$ cat config.mk
export PLATFORM = asap7
export DESIGN_NAME = ltc2308_adc_ctrl
export DESIGN_NICKNAME = d
export VERILOG_FILES = /design/src/rtl/ltc2308_adc_ctrl.sv
export SDC_FILE = /design/constraint.sdc
export NUM_CORES = 1
export LEC_CHECK = 0
export ABC_CLOCK_PERIOD_IN_PS = 392
export BUFFER_PORTS_ARGS = -buffer_cell BUFx4_ASAP7_75t_R
export CAP_MARGIN = 20
export CORE_ASPECT_RATIO = 0.75
export CORE_MARGIN = 2
export CORE_UTILIZATION = 40
export CORNER = TC
export DETAILED_ROUTE_END_ITERATION = 8
export SLEW_MARGIN = 20
export SYNTH_ARGS = -nofsm -noshare
export SYNTH_HDL_FRONTEND = slang
export SYNTH_SLANG_ARGS = --single-unit
$ cat constraint.sdc
# times in ps, capacitances in fF
create_clock -name clk_clk -period 392 [get_ports clk_clk]
set_input_delay 19.6 -clock clk_clk [delete_from_list [all_inputs] [get_ports clk_clk]]
set_output_delay 19.6 -clock clk_clk [all_outputs]
set_load 1 [all_outputs]
$ cat src/rtl/ltc2308_adc_ctrl.sv
// LTC2308 serial front end: round-robins enabled channels, shifts config out on SDI
// and the previous frame's result in on SDO, and publishes tagged samples on valid/ready.
//  state | meaning
//  IDLE  | no conversion in flight
//  PULSE | CONVST held high
//  WAIT  | conversion time, CONVST low
//  SHIFT | 12 SCK periods: config out, result in
//  GAP   | quiet time after the last SCK edge
module ltc2308_adc_ctrl #(
  parameter int SCK_HALF      = 2,
  parameter int CONVST_CYCLES = 3,
  parameter int CONV_CYCLES   = 80,
  parameter int GAP_CYCLES    = 4,
  parameter bit UNIPOLAR      = 1'b1
) (
  input  logic        clk_clk,
  input  logic        reset_reset,
  input  logic        enable,
  input  logic [7:0]  ch_mask,
  output logic        adc_CONVST,
  output logic        adc_SCK,
  output logic        adc_SDI,
  input  logic        adc_SDO,
  output logic        sample_valid,
  input  logic        sample_ready,
  output logic [11:0] sample_data,
  output logic [2:0]  sample_ch,
  output logic        overrun,
  output logic        busy
);

  localparam int M1      = (SCK_HALF > CONVST_CYCLES) ? SCK_HALF : CONVST_CYCLES;
  localparam int M2      = (CONV_CYCLES > GAP_CYCLES) ? CONV_CYCLES : GAP_CYCLES;
  localparam int CNT_MAX = (M1 > M2) ? M1 : M2;
  localparam int CW      = $clog2(CNT_MAX + 1);

  typedef enum logic [2:0] {IDLE, PULSE, WAIT, SHIFT, GAP} state_t;

  state_t          state;
  logic [CW-1:0]   cnt;
  logic [3:0]      bit_idx;
  logic [2:0]      ch_cur;
  logic [2:0]      ch_prev;
  logic            first_frame;
  logic [11:0]     shreg;
  logic [5:0]      cfg_sh;
  logic [5:0]      cfg;

  assign cfg = {1'b1, ch_cur[0], ch_cur[2], ch_cur[1], UNIPOLAR, 1'b0};

  // Next set bit of the mask above cur (wrapping), or the lowest set bit when from_start.
  function automatic logic [2:0] pick_ch(input logic [7:0] mask, input logic [2:0] cur,
                                         input logic from_start);
    logic [7:0] m;
    logic [2:0] c;
    logic       found;
    m       = (mask == 8'h00) ? 8'h01 : mask;
    pick_ch = 3'd0;
    found   = 1'b0;
    for (int i = 0; i < 8; i++) begin
      c = from_start ? 3'(i) : 3'(cur + 3'(i + 1));
      if (!found && m[c]) begin
        pick_ch = c;
        found   = 1'b1;
      end
    end
  endfunction

  always_ff @(posedge clk_clk) begin
    if (reset_reset) begin
      state        <= IDLE;
      cnt          <= '0;
      bit_idx      <= '0;
      ch_cur       <= '0;
      ch_prev      <= '0;
      first_frame  <= 1'b1;
      shreg        <= '0;
      cfg_sh       <= '0;
      adc_CONVST   <= 1'b0;
      adc_SCK      <= 1'b0;
      adc_SDI      <= 1'b0;
      sample_valid <= 1'b0;
      sample_data  <= '0;
      sample_ch    <= '0;
      overrun      <= 1'b0;
      busy         <= 1'b0;
    end else begin
      if (sample_valid && sample_ready) sample_valid <= 1'b0;
      case (state)
        IDLE: begin
          if (enable) begin
            state       <= PULSE;
            busy        <= 1'b1;
            adc_CONVST  <= 1'b1;
            cnt         <= CW'(CONVST_CYCLES - 1);
            ch_prev     <= ch_cur;
            ch_cur      <= pick_ch(ch_mask, ch_cur, 1'b1);
            first_frame <= 1'b1;
          end
        end
        PULSE: begin
          if (cnt == '0) begin
            state      <= WAIT;
            adc_CONVST <= 1'b0;
            cnt        <= CW'(CONV_CYCLES - 1);
          end else begin
            cnt <= cnt - 1'b1;
          end
        end
        WAIT: begin
          if (cnt == '0) begin
            state   <= SHIFT;
            cnt     <= CW'(SCK_HALF - 1);
            bit_idx <= '0;
            adc_SDI <= cfg[5];
            cfg_sh  <= {cfg[4:0], 1'b0};
          end else begin
            cnt <= cnt - 1'b1;
          end
        end
        SHIFT: begin
          if (cnt != '0) begin
            cnt <= cnt - 1'b1;
          end else if (!adc_SCK) begin
            adc_SCK <= 1'b1;
            shreg   <= {shreg[10:0], adc_SDO};
            cnt     <= CW'(SCK_HALF - 1);
          end else begin
            adc_SCK <= 1'b0;
            if (bit_idx == 4'd11) begin
              state   <= GAP;
              adc_SDI <= 1'b0;
              cnt     <= CW'(GAP_CYCLES - 1);
              // The first frame after IDLE carries a stale conversion; drop it silently.
              if (!first_frame) begin
                if (!sample_valid || sample_ready) begin
                  sample_valid <= 1'b1;
                  sample_data  <= shreg;
                  sample_ch    <= ch_prev;
                end else begin
                  overrun <= 1'b1;
                end
              end
            end else begin
              bit_idx <= bit_idx + 4'd1;
              adc_SDI <= cfg_sh[5];
              cfg_sh  <= {cfg_sh[4:0], 1'b0};
              cnt     <= CW'(SCK_HALF - 1);
            end
          end
        end
        GAP: begin
          if (cnt == '0) begin
            if (enable) begin
              state       <= PULSE;
              adc_CONVST  <= 1'b1;
              cnt         <= CW'(CONVST_CYCLES - 1);
              ch_prev     <= ch_cur;
              ch_cur      <= pick_ch(ch_mask, ch_cur, 1'b0);
              first_frame <= 1'b0;
            end else begin
              state <= IDLE;
              busy  <= 1'b0;
            end
          end else begin
            cnt <= cnt - 1'b1;
          end
        end
        default: state <= IDLE;
      endcase
    end
  end

endmodule
---- Word-level counts from Yosys, hierarchy flattened ----
Cells that the tools add are included.
Widths: inputs -> output; s select.
word-level totals
  bits of input ports ..................... 13
  logic and storage cells ................. 257
  bits in read-only memories .............. 0
  flip-flop bits (word level) ............. 60
  output and inout bits ................... 21
  memory bits (writable) .................. 0
  memories kept ........................... 0
  latch bits .............................. 0
operators by class
  reductions and logical operators ........ 51
  multiply operators ...................... 0
  mux-type cells .......................... 153
  $lt $le $gt $ge ......................... 8
  bitwise gates (word level) .............. 4
  equality and inequality tests ........... 16
  shifts and indexed selects .............. 0
  add/subtract/negate cells ............... 9
  divide/modulo/power cells ............... 0
operators by type and width
  operator             count
  $mux 1               93
  $mux 3               26
  $mux 7               5
  $pmux 7 s5           1
  $lt 3x4->1 const B   8
  $bmux 1 s3           8
  $mux 6               4
  $ne 2x2->1 const B   11
  $mux 4               4
  $logic_and 1x1->1    15
  $logic_not 1->1      15
  $pmux 3 s5           1
  $add 3x3->3 const B  4
  $pmux 3 s2           2
  $pmux 6 s2           1
  $reduce_and 4->1     3
  $reduce_and 6->1     2
  $reduce_and 5->1     2
  $logic_not 8->1      1
  $mux 8               1
  $pmux 4 s2           1
  $logic_not 7->1      1
  $reduce_and 7->1     1
  $reduce_bool 7->1    1
  19 further kinds     30

---- Logic depth before layout (Yosys ltp) ----
Gate-level depths: netlist (run 1).
  depth after elaboration ................. 57
  gate-level depth with buffers ........... 10
  mapped depth without buffers ............ 8

---- Worst setup path before layout (run 1) ----
OpenSTA, ideal clock, no wires.
  path type ............................... flip-flop to flip-flop
  start point ............................. register cnt[0]
  end point ............................... register bit_idx[2]
  data arrival time ....................... 349.7 ps
  cell stages (with the launch flop) ...... 9
  data required time ...................... 371.6 ps
  clock period less this slack ............ 370.1 ps
  library setup time ...................... 20.4 ps
  buffers on the path ..................... 1
  setup slack ............................. 21.9 ps
  cells stage by stage .................... DFFHQNx1 > AND5x1 > AND3x1 > BUFx2 > AND4x2 > OAI21x1 > OR3x1 > XNOR2x2 > AND3x1
on the way
  longest elaborated chain between the ends .. 3
RTL lines
  item                                                  RTL line  text
  from (decl)                                           40        logic [CW-1:0] cnt;
  from (signal assigned)                                95        cnt <= CW'(CONVST_CYCLES - 1);
  from (signal assigned)                                105       cnt <= CW'(CONV_CYCLES - 1);
  from (signal assigned)                                107       cnt <= cnt - 1'b1;
  $logic_not 7->1 or $reduce_bool 7->1 (tied branches)  111, 122
  $ne 2x2->1 (no line)                                  --
  $reduce_and 5->1 (no line) (*)                        --
  to (signal assigned)                                  145       bit_idx <= bit_idx + 4'd1;
  to (decl)                                             41        logic [3:0] bit_idx;
Mark *: on every way between the ends. The rest lies on a longest branch, timed or not.
A chain may end at the register's enable or synchronous reset.

---- Worst setup path after layout (run 1) ----
  start point ............................. register ch_cur[0]
  end point ............................... register ch_cur[1]
on the way
  longest elaborated chain between the ends .. 54
RTL lines
  item                          RTL line  text
  from (decl)                   42        logic [2:0] ch_cur;
  from (signal assigned)        97        ch_cur <= pick_ch(ch_mask, ch_cur, 1'b1);
  from (signal assigned)        159       ch_cur <= pick_ch(ch_mask, ch_cur, 1'b0);
  $add 3x1->3                   61        c = from_start ? 3'(i) : 3'(cur + 3'(i + 1));
  $bmux 1 s3                    62        if (!found && m[c]) begin
  $mux 1 (implied by the code)  62
  $mux 1                        62
  $mux 1                        154       if (enable) begin
  $mux 1                        153       if (cnt == '0) begin
  $mux 1                        89        case (state)
  $mux 1                        70        if (reset_reset) begin
  (+38 left out)                --
  $mux 1                        154
  $mux 1                        153
  $mux 1                        89
  $mux 1                        70
  $logic_not 1->1               62
  $logic_and 1x1->1             62
  $ne 2x2->1 (no line)          --
  $reduce_and 5->1 (no line)    --
Parallel ways exist; a longest one is shown, timed or not. The select of a mux whose other input is x is not followed.

==> impl_metrics.env, run 1 <==
export IMPL_status="finished clean"
export IMPL_grt_busiest_layer="M2"
export IMPL_synth_simple_gate_area_frac=0.264
export IMPL_max_cap_violation_count=0
export IMPL_synthAdderAreaFrac=0
export IMPL_synth_top_cell_by_area="DFFHQNx1_ASAP7_75t_R"
export IMPL_totalWireLength_um=1090
export IMPL_worst_hold_path_type="input port to flip-flop"
export IMPL_postSynthRegisterBits=58
export IMPL_synthesis_yosys_warnings=1
export IMPL_placement_rows=36
export IMPL_avgSynthCellArea_um2=0.122
export IMPL_worst_setup_hold_path_clk_slew_ps=22
export IMPL_worstSetupPathType="flip-flop to flip-flop"
export IMPL_cell_variety_after_synth=39
export IMPL_cts_path_max_buffers=2
export IMPL_floorplan_initialDensity=0.414
export IMPL_floorplan_io_pins=34
export IMPL_crit_path_max_incr_delay_ps=59
export IMPL_avgViaCountPerCell=7.33
export IMPL_syn_nets=452
export IMPL_slowest_stage="DFFHQNx1_ASAP7_75t_R"
export IMPL_min_period_ps=380
export IMPL_xor_xnor_cell_area_share_of_the_yosys_netlist=0.0240
export IMPL_r2r_start="ch_cur[0]$_SDFFE_PP0P_"
export IMPL_worst_slew_margin_rel=0.556
export IMPL_power_density_cell_area_nw_per_um2=13800
export IMPL_drc_errors=0
export IMPL_fp_coreArea_um2=129
export IMPL_gp_routability_congestion=0.576
export IMPL_m3_usage=0.0969
export IMPL_fin_hold_ws_ps=6.41
export IMPL_die_height_um=14.0
export IMPL_synth_cell_area_um2=53.4
export IMPL_timing_critical_path_required_ps=443
export IMPL_yosysTopAreaCellShare=0.317
export IMPL_ctsHtreeMaxLevel=3
export IMPL_clock_root_buffer="BUFx4_ASAP7_75t_R"
export IMPL_postLayoutCoreUtil=0.477
export IMPL_setup_repair_after_global_routing_missed_its_margin="no"
export IMPL_setup_violations_final=0
export IMPL_worst_r2r_setup_slack_ps=12
export IMPL_wire_length_of_the_first_global_routing_pass_um=1790
export IMPL_fmaxAchievable_mhz=2630
export IMPL_max_slew_worst_pin_slew_ps=142
export IMPL_final_setup_tns_ps=0
export IMPL_yosysSeqAreaShare=0.317
export IMPL_antenna_cells_inserted=0
export IMPL_cts_buffers=9
export IMPL_synth_compound_gate_area_share=0.318
export IMPL_placement_io_buffers=33
export IMPL_design_die_area_um2=243
export IMPL_synthArstFlopShare=0
export IMPL_grt_pass1_vias=3710
export IMPL_cts_tree="done"
export IMPL_final_net_count=490
export IMPL_worst_ep_arrival_time_ps=431
export IMPL_leakage_nw=59.2
export IMPL_grt_util_all_layers=0.0549
export IMPL_dp_final_hpwl_um=822
export IMPL_post_route_period_util=0.969
export IMPL_cp_cell_sequence="BUFx6f -> BUFx6f -> NAND2x1 -> OA211x2 -> OR3x1 -> OA21x2 -> AND3x2 -> OA211x2 -> OR4x1 -> OAI21x1"
export IMPL_fillCellCount=670
export IMPL_grt_max_degree=28
export IMPL_drt_initial_drc_count=125
export IMPL_end_kind="flip-flop"
export IMPL_final_seq_area_um2=16.9
export IMPL_ir_worst_vdd_uv=4030
export IMPL_avgRoutedWirePerCell_um=1.97
export IMPL_groute_layer_m2_usage=0.139
export IMPL_detailroute_via_count=4061
export IMPL_timing_critical_path_fanout_max=19
export IMPL_worstSetupStartpointType="flip-flop"
export IMPL_main_combinational_cell_family_by_area_after_synthesis="compound AO/OA/AOI/OAI gates"
export IMPL_clock_latency_on_the_worst_skew_pair_ps=62
export IMPL_cts_sinks=58
export IMPL_cp_startpoint="ch_cur[0]$_SDFFE_PP0P_"
export IMPL_globalRouteOverflowTotal=0
export IMPL_timing_final_hold_violations=0
export IMPL_fin_worst_skew_ps=3.85
export IMPL_die_w_um=17.3
export IMPL_m4_usage=0.0205
export IMPL_route_antenna_remaining_nets=0
export IMPL_synthCells=439
export IMPL_synth_area_leaders="DFFHQNx1_ASAP7_75t_R 32%, OA211x2_ASAP7_75t_R 11%, NAND2x1_ASAP7_75t_R 9.2%"
export IMPL_number_of_pins_exceeding_their_max_slew_limit_in_the_final_report=0
export IMPL_drt_pass1_iterations=4
export IMPL_hold_path_startpoint="reset_reset"
export IMPL_ys_top_cells_by_count="58 x DFFHQNx1_ASAP7_75t_R, 56 x NAND2x1_ASAP7_75t_R, 55 x INVx1_ASAP7_75t_R"
export IMPL_synth_flop_cell="DFFHQNx1_ASAP7_75t_R"
export IMPL_layout_drive_gt1_share=0.386
export IMPL_post_synth_top_count_cell="DFFHQNx1_ASAP7_75t_R"
export IMPL_syn_to_final_growth_pct=15.3
export IMPL_multi_input_comb_area_um2=32.4
==> power breakdown <==
group | switching, W | leakage (nW) | total [W] | internal, W
Combinational | 0.000206 | 42.6 | 0.000393 | 0.000187
Sequential | 0.0000258 | 12.8 | 0.000247 | 0.000221
Clock | 0.0000729 | 3.87 | 0.000208 | 0.000135
Total | 0.000305 | 59.2 | 0.000847 | 0.000542
==> repair_timing <==
| action | CTS | global route |
|---|---|---|
| setup buffers | 0 | 0 |
| hold buffers | 2 | 0 |
| endpoints found under the setup margin | 0 | 0 |
| resized for setup | 0 | 0 |
| hold endpoints to repair | 7 | 0 |
==> registers in the layout, summed over array words and instances (netlist names) <==
signal        count
shreg            12
cnt               7
adc_CONVST        1
sample_valid      1
ch_prev           3
bit_idx           4
cfg_sh            4
first_frame       1
sample_ch         3
sample_data      12
ch_cur            3
adc_SDI           1
busy              1
adc_SCK           1
state             3
overrun           1
==> logic make-up (layout without fill, tap and decap cells) <==
family	Yosys count	in the layout
flip-flops	58	58
XOR/XNOR	8	8
AND/OR/NAND/NOR	153	153
AO/OA/AOI/OAI	142	142
buffers and inverters	78	121
==> path summary, 6_finish.rpt <==
check,end,cells past startpoint
min reg2reg,cfg_sh[5]$_SDFFE_PP0P_,2
min,cnt[5]$_SDFFE_PP0P_,3
max,ch_cur[1]$_SDFFE_PP0P_,10
max reg2reg,ch_cur[1]$_SDFFE_PP0P_,10
==> routing by layer <==
metal | routed length [um] | part of all wire
M2 | 503 | 0.46
M3 | 474 | 0.43
M4 | 95 | 0.087
M5 | 16 | 0.015
M6 | 0 | 0
M7 | 0 | 0
==> layout make-up <==
type | instances | share of cell area
multi-input combinational | 303 | 0.526
sequential | 58 | 0.275
timing repair buffer | 50 | 0.0821
clock buffer | 14 | 0.0414
inverter | 55 | 0.0391
tap | 72 | 0.0341
clock inverter | 2 | 0.00284
==> worst max-delay path, delay by kind of cell, from the launching register on <==
| family | cells | cell delay (ps) |
|---|---|---|
| buffers and inverters | 2 | 61 |
| flip-flops | 1 | 59 |
| AO/OA/AOI/OAI | 4 | 123 |
| AND/OR/NAND/NOR | 4 | 117 |
==> placed cells by master (no fill, tap or decap), types with 2 or more instances in the layout <==
cell	Yosys	routed
DFFHQNx1_ASAP7_75t_R	58	58
NAND2x1_ASAP7_75t_R	56	56
INVx1_ASAP7_75t_R	55	55
OA211x2_ASAP7_75t_R	51	51
BUFx4_ASAP7_75t_R	0	42
OA21x2_ASAP7_75t_R	23	23
AO21x1_ASAP7_75t_R	17	17
OR3x1_ASAP7_75t_R	17	17
AND2x2_ASAP7_75t_R	17	17
NOR2x1_ASAP7_75t_R	17	17
OAI21x1_ASAP7_75t_R	14	14
AND3x1_ASAP7_75t_R	13	13
BUFx3_ASAP7_75t_R	3	11
OR4x1_ASAP7_75t_R	9	9
AOI21x1_ASAP7_75t_R	9	9
AO221x1_ASAP7_75t_R	7	7
OR2x2_ASAP7_75t_R	7	7
XNOR2x2_ASAP7_75t_R	7	7
AND4x1_ASAP7_75t_R	7	7
BUFx6f_ASAP7_75t_R	0	4
NAND3x1_ASAP7_75t_R	3	3
AOI211x1_ASAP7_75t_R	3	3
AO32x1_ASAP7_75t_R	3	3
OA22x2_ASAP7_75t_R	3	3
BUFx24_ASAP7_75t_R	0	3
OR5x1_ASAP7_75t_R	2	2
AO31x2_ASAP7_75t_R	2	2
AO22x1_ASAP7_75t_R	2	2
OA221x2_ASAP7_75t_R	2	2
BUFx2_ASAP7_75t_R	20	2
==> through the flow <==
step / total power [W] / cell area, um^2 / cells / setup slack [ps]
after floorplan: 0.000590 / 53.4 / 439 / 21.9
after global placement: 0.000643 / 58.7 / 536 / 19.3
after detailed placement: 0.000644 / 58.7 / 536 / 15.5
after CTS: 0.000847 / 61.6 / 554 / 18.8
after global routing: 0.000878 / 61.6 / 554 / 6.31
final: 0.000847 / 61.6 / 554 / 12.1
Note: power is estimated with default switching activity, not from simulation.
==> run 2, diff against run 1 <==
--- a/config.mk
+++ b/config.mk
@@ -5,7 +5,7 @@
 export SDC_FILE = /design/constraint.sdc
 export NUM_CORES = 1
 export LEC_CHECK = 0
-export ABC_CLOCK_PERIOD_IN_PS = 392
+export ABC_AREA = 1
 export BUFFER_PORTS_ARGS = -buffer_cell BUFx4_ASAP7_75t_R
 export CAP_MARGIN = 20
 export CORE_ASPECT_RATIO = 0.75
==> run 2 against run 1 <==
Highest routed layer unchanged. Global-route usage down 0.52 points. Fmax is 1.4% lower. Total power increased by 0.99%. Sequential share of layout area rose by 0.078 points. Sequential cell count is the same. Die area fell by 1.5%. Final cell count up 7.2%. Via count decreased by 6.8%. Clock skew about the same. Core utilization up 0.45 points. Largest power group unchanged. Critical path depth grew 5.
==> impl_metrics.env, run 2 <==
export IMPL_status="finished clean"
export IMPL_avgSynthCellArea_um2=0.116
export IMPL_slowest_stage="DFFHQNx1_ASAP7_75t_R"
export IMPL_die_w_um=17.2
export IMPL_cts_path_max_buffers=2
export IMPL_worst_hold_path_type="input port to flip-flop"
export IMPL_grt_max_degree=43
export IMPL_end_kind="flip-flop"
export IMPL_design_die_area_um2=239
export IMPL_avgRoutedWirePerCell_um=1.66
export IMPL_floorplan_initialDensity=0.410
export IMPL_part_of_the_power_in_the_clock_network=0.156
export IMPL_route_antenna_remaining_nets=0
export IMPL_wire_length_of_the_first_global_routing_pass_um=1590
export IMPL_worst_slew_margin_rel=0.663
export IMPL_synthesis_yosys_warnings=1
export IMPL_layout_cells_most_common_list="79 x INVx1_ASAP7_75t_R, 58 x DFFHQNx1_ASAP7_75t_R, 47 x NAND2x1_ASAP7_75t_R, 42 x BUFx4_ASAP7_75t_R, 36 x AO21x1_ASAP7_75t_R"
export IMPL_setup_violations_final=0
export IMPL_ctsHtreeMaxLevel=3
export IMPL_r2r_end="ch_cur[1]$_SDFFE_PP0P_"
export IMPL_grt_pass1_vias=3297
export IMPL_fin_total_pwr_w=0.000856
export IMPL_gp_routability_congestion=0.532
export IMPL_cts_buffers=9
export IMPL_timing_critical_path_required_ps=441
export IMPL_power_density_cell_area_nw_per_um2=13900
export IMPL_min_period_ps=385
export IMPL_synthCells=451
export IMPL_die_height_um=13.9
export IMPL_yosysTopAreaCellShare=0.323
export IMPL_crit_path_max_incr_delay_ps=63
export IMPL_fp_coreArea_um2=128
export IMPL_floorplan_io_pins=34
export IMPL_drt_initial_drc_count=96
export IMPL_critical_path_top_delay_family="simple AND/OR/NAND/NOR gates"
export IMPL_synth_area_leaders="DFFHQNx1_ASAP7_75t_R 32%, NAND2x1_ASAP7_75t_R 7.9%, OA211x2_ASAP7_75t_R 6.7%"
export IMPL_final_instance_count_excl_fill=594
export IMPL_final_common_cell="INVx1_ASAP7_75t_R"
export IMPL_leakage_nw=60.1
export IMPL_worst_setup_hold_path_clk_slew_ps=21
export IMPL_synth_flop_cell="DFFHQNx1_ASAP7_75t_R"
export IMPL_detailroute_via_count=3785
export IMPL_power_switching_share=0.413
export IMPL_syn_to_final_growth_pct=17.4
export IMPL_cts_tree="done"
export IMPL_setup_repair_after_global_routing_missed_its_margin="yes"
export IMPL_cell_variety_after_synth=36
export IMPL_max_cap_violation_count=0
export IMPL_worstSetupStartpointType="flip-flop"
export IMPL_worstSetupPathType="flip-flop to flip-flop"
export IMPL_dp_final_hpwl_um=742
export IMPL_biggestRegsByFlops="sample_data: 12 flops, shreg: 12 flops, cnt: 7 flops"
export IMPL_yosysSeqAreaShare=0.323
export IMPL_postSynthRegisterBits=58
export IMPL_grt_util_all_layers=0.0497
export IMPL_clock_root_buffer="BUFx4_ASAP7_75t_R"
export IMPL_combPwrFrac=0.561
export IMPL_synth_top_cell_by_area="DFFHQNx1_ASAP7_75t_R"
export IMPL_antenna_cells_inserted=0
export IMPL_worst_ep_arrival_time_ps=434
export IMPL_fillCellCount=694
export IMPL_internal_power_w=0.000502
export IMPL_synthArstFlopShare=0
export IMPL_layout_drive_gt1_share=0.391
export IMPL_timing_critical_path_fanout_max=7
export IMPL_clock_latency_on_the_worst_skew_pair_ps=61
export IMPL_ir_worst_vdd_uv=3940
export IMPL_fin_worst_skew_ps=3.81
export IMPL_buffer_and_inverter_count_on_the_worst_path=3
export IMPL_drt_pass1_iterations=4
export IMPL_placement_rows=36
export IMPL_cts_sinks=58
export IMPL_total_switching_power_w=0.000353
export IMPL_seq_power_share=0.283
export IMPL_drc_errors=0
export IMPL_ys_top_cells_by_count="79 x INVx1_ASAP7_75t_R, 58 x DFFHQNx1_ASAP7_75t_R, 47 x NAND2x1_ASAP7_75t_R"
export IMPL_hold_path_endpoint="cfg_sh[2]$_SDFFE_PP0P_"
export IMPL_hold_path_startpoint="reset_reset"
export IMPL_totalWireLength_um=984
export IMPL_post_synth_top_count_cell="INVx1_ASAP7_75t_R"
export IMPL_post_place_cells=554
export IMPL_cp_cell_sequence="BUFx6f -> INVx6 -> NOR2x1 -> AO21x1 -> NAND2x1 -> AND3x1 -> AOI21x1 -> NAND2x2 -> NOR3x2 -> NAND3x2 -> OAI21x1 -> BUFx3 -> NOR3x1 -> NAND2x1 -> AOI21x1"
export IMPL_worst_path_depth=15
export IMPL_post_route_period_util=0.983
export IMPL_syn_nets=464
export IMPL_final_net_count=530
export IMPL_synth_cell_area_um2=52.3
export IMPL_avgViaCountPerCell=6.37
export IMPL_number_of_pins_exceeding_their_max_slew_limit_in_the_final_report=0
export IMPL_worst_r2r_path_depth=15
export IMPL_fmaxAchievable_mhz=2600
export IMPL_placement_io_buffers=33
export IMPL_timing_final_hold_violations=0
export IMPL_max_slew_worst_pin_slew_ps=108
export IMPL_worst_r2r_setup_slack_ps=7
export IMPL_globalRouteOverflowTotal=0
export IMPL_worst_hold_path_num_cells=3
export IMPL_r2r_start="ch_cur[0]$_SDFFE_PP0P_"
## run 2: per-layer routing
layer / GRT usage / up-vias / routed length [um]
M1: - / 1595 / -
M2: 0.135 / 2020 / 484
M3: 0.0781 / 145 / 402
M4: 0.0205 / 25 / 73
M5: 0.0106 / 0 / 23
M6: 0 / 0 / 0
M7: 0 / - / 0
## run 2: how the worst max path moves through the flow
stage                            from                     end  slack (ps)
3_3_place_gp   ch_cur[0]$_SDFFE_PP0P_  ch_cur[0]$_SDFFE_PP0P_           2
3_5_place_dp   ch_cur[0]$_SDFFE_PP0P_  ch_cur[0]$_SDFFE_PP0P_          -4
6_report       ch_cur[0]$_SDFFE_PP0P_  ch_cur[1]$_SDFFE_PP0P_           7
5_1_grt        ch_cur[0]$_SDFFE_PP0P_  ch_cur[1]$_SDFFE_PP0P_         -10
2_1_floorplan  ch_cur[0]$_SDFFE_PP0P_  ch_cur[0]$_SDFFE_PP0P_          25
4_1_cts        ch_cur[0]$_SDFFE_PP0P_  ch_cur[1]$_SDFFE_PP0P_           3
## run 2: cells by family (layout without fill, tap and decap cells)
kind of cell,Yosys count,in the layout,share of synthesized area
flip-flops,58,58,0.323
AO/OA/AOI/OAI,143,143,0.292
XOR/XNOR,4,4,0.0123
buffers and inverters,105,176,0.113
AND/OR/NAND/NOR,141,141,0.260
## run 2: cell type report
type	count	area [um^2]	share of cell area
Clock inverter	3	0.248	0.00404
Tap cell	72	2.10	0.0342
Inverter	88	4.16	0.0676
Sequential cell	58	16.9	0.275
Timing Repair Buffer	72	6.90	0.112
Clock buffer	13	1.43	0.0233
Multi-Input combinational cell	288	29.7	0.483
## run 2: metrics by stage
stage / cell area (um^2) / hold WS, ps / util / worst slack, ps / TNS [ps]
after floorplan: 52.3 / 28.8 / - / 24.6 / 0
after global routing: 61.4 / 0.200 / 0.482 / -9.97 / -25.1
after detailed placement: 57.5 / 54.7 / 0.451 / -4.48 / -4.48
after CTS: 59.5 / 1.47 / 0.467 / 3.43 / 0
after global placement: 57.5 / 54.1 / 0.451 / 1.81 / 0
final: 61.4 / 3.41 / 0.482 / 6.80 / 0
## run 2: timing repair
item,CTS,global route
pin swaps,1,10
gates cloned,0,1
setup buffers,2,18
resized for setup,0,6
endpoints found under the hold margin,10,1
setup endpoints to repair,1,2
hold buffers,2,1
## run 2: worst reg2reg max path: stages (launching register included)
cell,delay (ps)
DFFHQNx1_ASAP7_75t_R,63
BUFx6f_ASAP7_75t_R,30
INVx6_ASAP7_75t_R,12
NOR2x1_ASAP7_75t_R,10
AO21x1_ASAP7_75t_R,26
NAND2x1_ASAP7_75t_R,16
AND3x1_ASAP7_75t_R,32
AOI21x1_ASAP7_75t_R,18
NAND2x2_ASAP7_75t_R,23
NOR3x2_ASAP7_75t_R,25
NAND3x2_ASAP7_75t_R,28
OAI21x1_ASAP7_75t_R,23
BUFx3_ASAP7_75t_R,28
NOR3x1_ASAP7_75t_R,12
NAND2x1_ASAP7_75t_R,12
AOI21x1_ASAP7_75t_R,13
## run 2: power by group through the flow
stage	registers, W	logic (W)	clock network, W
2_1_floorplan	0.000249	0.000395	0
5_1_grt	0.000243	0.000504	0.000142
4_1_cts	0.000242	0.000451	0.000135
6_report	0.000242	0.000480	0.000134
3_3_place_gp	0.000249	0.000447	0
3_5_place_dp	0.000249	0.000447	0
==> run 3, diff against run 2 <==
--- a/config.mk
+++ b/config.mk
@@ -6,7 +6,7 @@
 export NUM_CORES = 1
 export LEC_CHECK = 0
 export ABC_AREA = 1
-export BUFFER_PORTS_ARGS = -buffer_cell BUFx4_ASAP7_75t_R
+export BUFFER_PORTS_ARGS = -buffer_cell BUFx2_ASAP7_75t_R
 export CAP_MARGIN = 20
 export CORE_ASPECT_RATIO = 0.75
 export CORE_MARGIN = 2
==> run 3 against run 2 <==
Wire length is 0.91% lower. Die area unchanged. Global-route usage is 0.055 points higher. Combinational power down 5.8%. Register-to-register slack worse by 2 ps. Sequential cell count stayed put. Fmax fell by 0.44%. Design area shrank 2.9%. Clock-buffer cell count up 2.
==> impl_metrics.env, run 3 (same netlist as run 2, synthesis figures left out) <==
export IMPL_status="finished clean"
export IMPL_hold_path_startpoint="sample_ready"
export IMPL_worst_hold_path_type="input port to flip-flop"
export IMPL_biggestRegsByFlops="sample_data: 12 flops, shreg: 12 flops, cnt: 7 flops"
export IMPL_power_density_cell_area_nw_per_um2=14700
export IMPL_leakage_nw=56.5
export IMPL_drt_initial_drc_count=67
export IMPL_worst_ep_arrival_time_ps=438
export IMPL_ctsHtreeMaxLevel=3
export IMPL_fin_hold_ws_ps=8.84
export IMPL_clock_latency_on_the_worst_skew_pair_ps=61
export IMPL_final_net_count=514
export IMPL_drc_errors=0
export IMPL_ir_worst_vdd_uv=4640
export IMPL_cp_startpoint="ch_cur[0]$_SDFFE_PP0P_"
export IMPL_totalWireLength_um=975
export IMPL_floorplan_initialDensity=0.410
export IMPL_worst_slack_ps=5.08
export IMPL_cts_sinks=58
export IMPL_placement_rows=36
export IMPL_detailroute_via_count=3696
export IMPL_design_die_area_um2=239
export IMPL_syn_to_final_growth_pct=14.0
export IMPL_layout_cells_most_common_list="79 x INVx1_ASAP7_75t_R, 57 x DFFHQNx1_ASAP7_75t_R, 47 x NAND2x1_ASAP7_75t_R, 38 x AO21x1_ASAP7_75t_R, 37 x BUFx2_ASAP7_75t_R"
export IMPL_max_slew_worst_pin_slew_ps=105
export IMPL_worst_slew_margin_rel=0.671
export IMPL_cts_buffers=9
export IMPL_floorplan_io_pins=34
export IMPL_setup_violations_final=0
export IMPL_cts_tree="done"
export IMPL_max_cap_violation_count=0
export IMPL_cts_path_max_buffers=2
export IMPL_final_common_cell="INVx1_ASAP7_75t_R"
export IMPL_timing_critical_path_required_ps=443
export IMPL_die_w_um=17.2
export IMPL_fin_worst_skew_ps=3.36
export IMPL_fin_total_pwr_w=0.000875
export IMPL_fp_coreArea_um2=128
export IMPL_min_period_ps=387
export IMPL_grt_util_all_layers=0.0503
export IMPL_post_route_period_util=0.987
export IMPL_globalRouteOverflowTotal=0
export IMPL_timing_critical_path_fanout_max=9
export IMPL_clock_root_buffer="BUFx4_ASAP7_75t_R"
export IMPL_worstSetupPathType="flip-flop to flip-flop"
export IMPL_avgRoutedWirePerCell_um=1.69
export IMPL_route_antenna_remaining_nets=0
export IMPL_detailedPlace_worstSlack_ps=-5.79
export IMPL_final_setup_tns_ps=0
export IMPL_r2r_start="ch_cur[0]$_SDFFE_PP0P_"
export IMPL_fillCellCount=676
export IMPL_wire_length_of_the_first_global_routing_pass_um=1600
export IMPL_placement_io_buffers=33
export IMPL_avgViaCountPerCell=6.39
export IMPL_grt_max_degree=44
export IMPL_worstSetupStartpointType="flip-flop"
export IMPL_setup_repair_after_global_routing_missed_its_margin="yes"
export IMPL_antenna_cells_inserted=0
export IMPL_timing_final_hold_violations=0
export IMPL_die_height_um=13.9
export IMPL_fmaxAchievable_mhz=2580
export IMPL_end_kind="flip-flop"
export IMPL_dp_final_hpwl_um=753
export IMPL_number_of_pins_exceeding_their_max_slew_limit_in_the_final_report=0
export IMPL_gp_routability_congestion=0.531
export IMPL_drt_pass1_iterations=4
export IMPL_layout_drive_gt1_share=0.366
export IMPL_grt_pass1_vias=3339
export IMPL_worst_setup_hold_path_clk_slew_ps=20
## run 3: changes by cell type in the layout (fill, tap and decap cells not counted)
cell / previous run / this run
BUFx24_ASAP7_75t_R: 0 / 2
BUFx3_ASAP7_75t_R: 32 / 17
NOR2x1_ASAP7_75t_R: 33 / 35
BUFx4_ASAP7_75t_R: 42 / 9
DFFHQNx2_ASAP7_75t_R: 0 / 1
BUFx2_ASAP7_75t_R: 5 / 37
DFFHQNx1_ASAP7_75t_R: 58 / 57
AO21x2_ASAP7_75t_R: 4 / 2
INVx3_ASAP7_75t_R: 4 / 3
INVx5_ASAP7_75t_R: 1 / 0
AO21x1_ASAP7_75t_R: 36 / 38
NOR2x2_ASAP7_75t_R: 7 / 5
## run 3: what timing repair did
action / CTS / global route
setup endpoints to repair: 1 / 1
pin swaps: 1 / 1
setup buffers: 2 / 3
hold buffers: 3 / 0
endpoints found under the hold margin: 11 / 0
gates cloned: 0 / 0
gates resized for setup: 0 / 1
## run 3: layout make-up
| cell class | count | area [um^2] | area share |
|---|---|---|---|
| multi-input combinational | 288 | 29.5 | 0.495 |
| sequential | 58 | 16.9 | 0.284 |
| timing repair buffer | 56 | 4.55 | 0.0763 |
| inverter | 88 | 4.16 | 0.0697 |
| clock buffer | 15 | 2.30 | 0.0386 |
| tap | 72 | 2.10 | 0.0352 |
| clock inverter | 1 | 0.0729 | 0.00122 |
## run 3: final timing paths
kind	to	depth (start not counted)	slack, ps
hold reg to reg	cfg_sh[4]$_SDFFE_PP0P_	2	63
setup / recovery	ch_cur[0]$_SDFFE_PP0P_	16	5
hold / removal	sample_valid$_SDFF_PP0_	4	9
setup reg to reg	ch_cur[0]$_SDFFE_PP0P_	16	5
## run 3: report_power, final
| part | internal (W) | total [W] | switching [W] |
|---|---|---|---|
| Combinational | 0.000187 | 0.000452 | 0.000265 |
| Sequential | 0.000226 | 0.000242 | 0.0000156 |
| Clock | 0.000115 | 0.000181 | 0.0000658 |
## run 3: stage by stage
stage | area (um^2) | util | std cells
detailed placement | 56.5 | 0.443 | 554
floorplan | 52.3 | - | 451
finish | 59.6 | 0.468 | 578
global placement | 56.5 | 0.443 | 554
CTS | 59.4 | 0.465 | 575
global route | 59.6 | 0.468 | 578
## run 3: critical path, stage by stage, from the launching register on
cell                  delay [ps]
DFFHQNx1_ASAP7_75t_R          59
BUFx6f_ASAP7_75t_R            30
INVx6_ASAP7_75t_R             14
NOR2x1_ASAP7_75t_R            10
AO21x1_ASAP7_75t_R            27
NAND2x1_ASAP7_75t_R           15
AND3x1_ASAP7_75t_R            33
AOI21x1_ASAP7_75t_R           23
NAND2x2_ASAP7_75t_R           24
NOR3x2_ASAP7_75t_R            24
NAND3x2_ASAP7_75t_R           24
OAI21x1_ASAP7_75t_R           25
INVx3_ASAP7_75t_R             18
NAND2x2_ASAP7_75t_R           13
INVx2_ASAP7_75t_R              9
OAI21x1_ASAP7_75t_R           13
NOR2x2_ASAP7_75t_R            13
## run 3: per-layer routing
| layer | vias to the layer above | GRT usage | wire, um |
|---|---|---|---|
| M1 | 1563 | - | - |
| M7 | - | 0 | 0 |
| M2 | 1949 | 0.132 | 464 |
| M4 | 26 | 0.0191 | 85 |
| M5 | 0 | 0.0147 | 29 |
| M3 | 158 | 0.0817 | 395 |
| M6 | 0 | 0 | 0 |
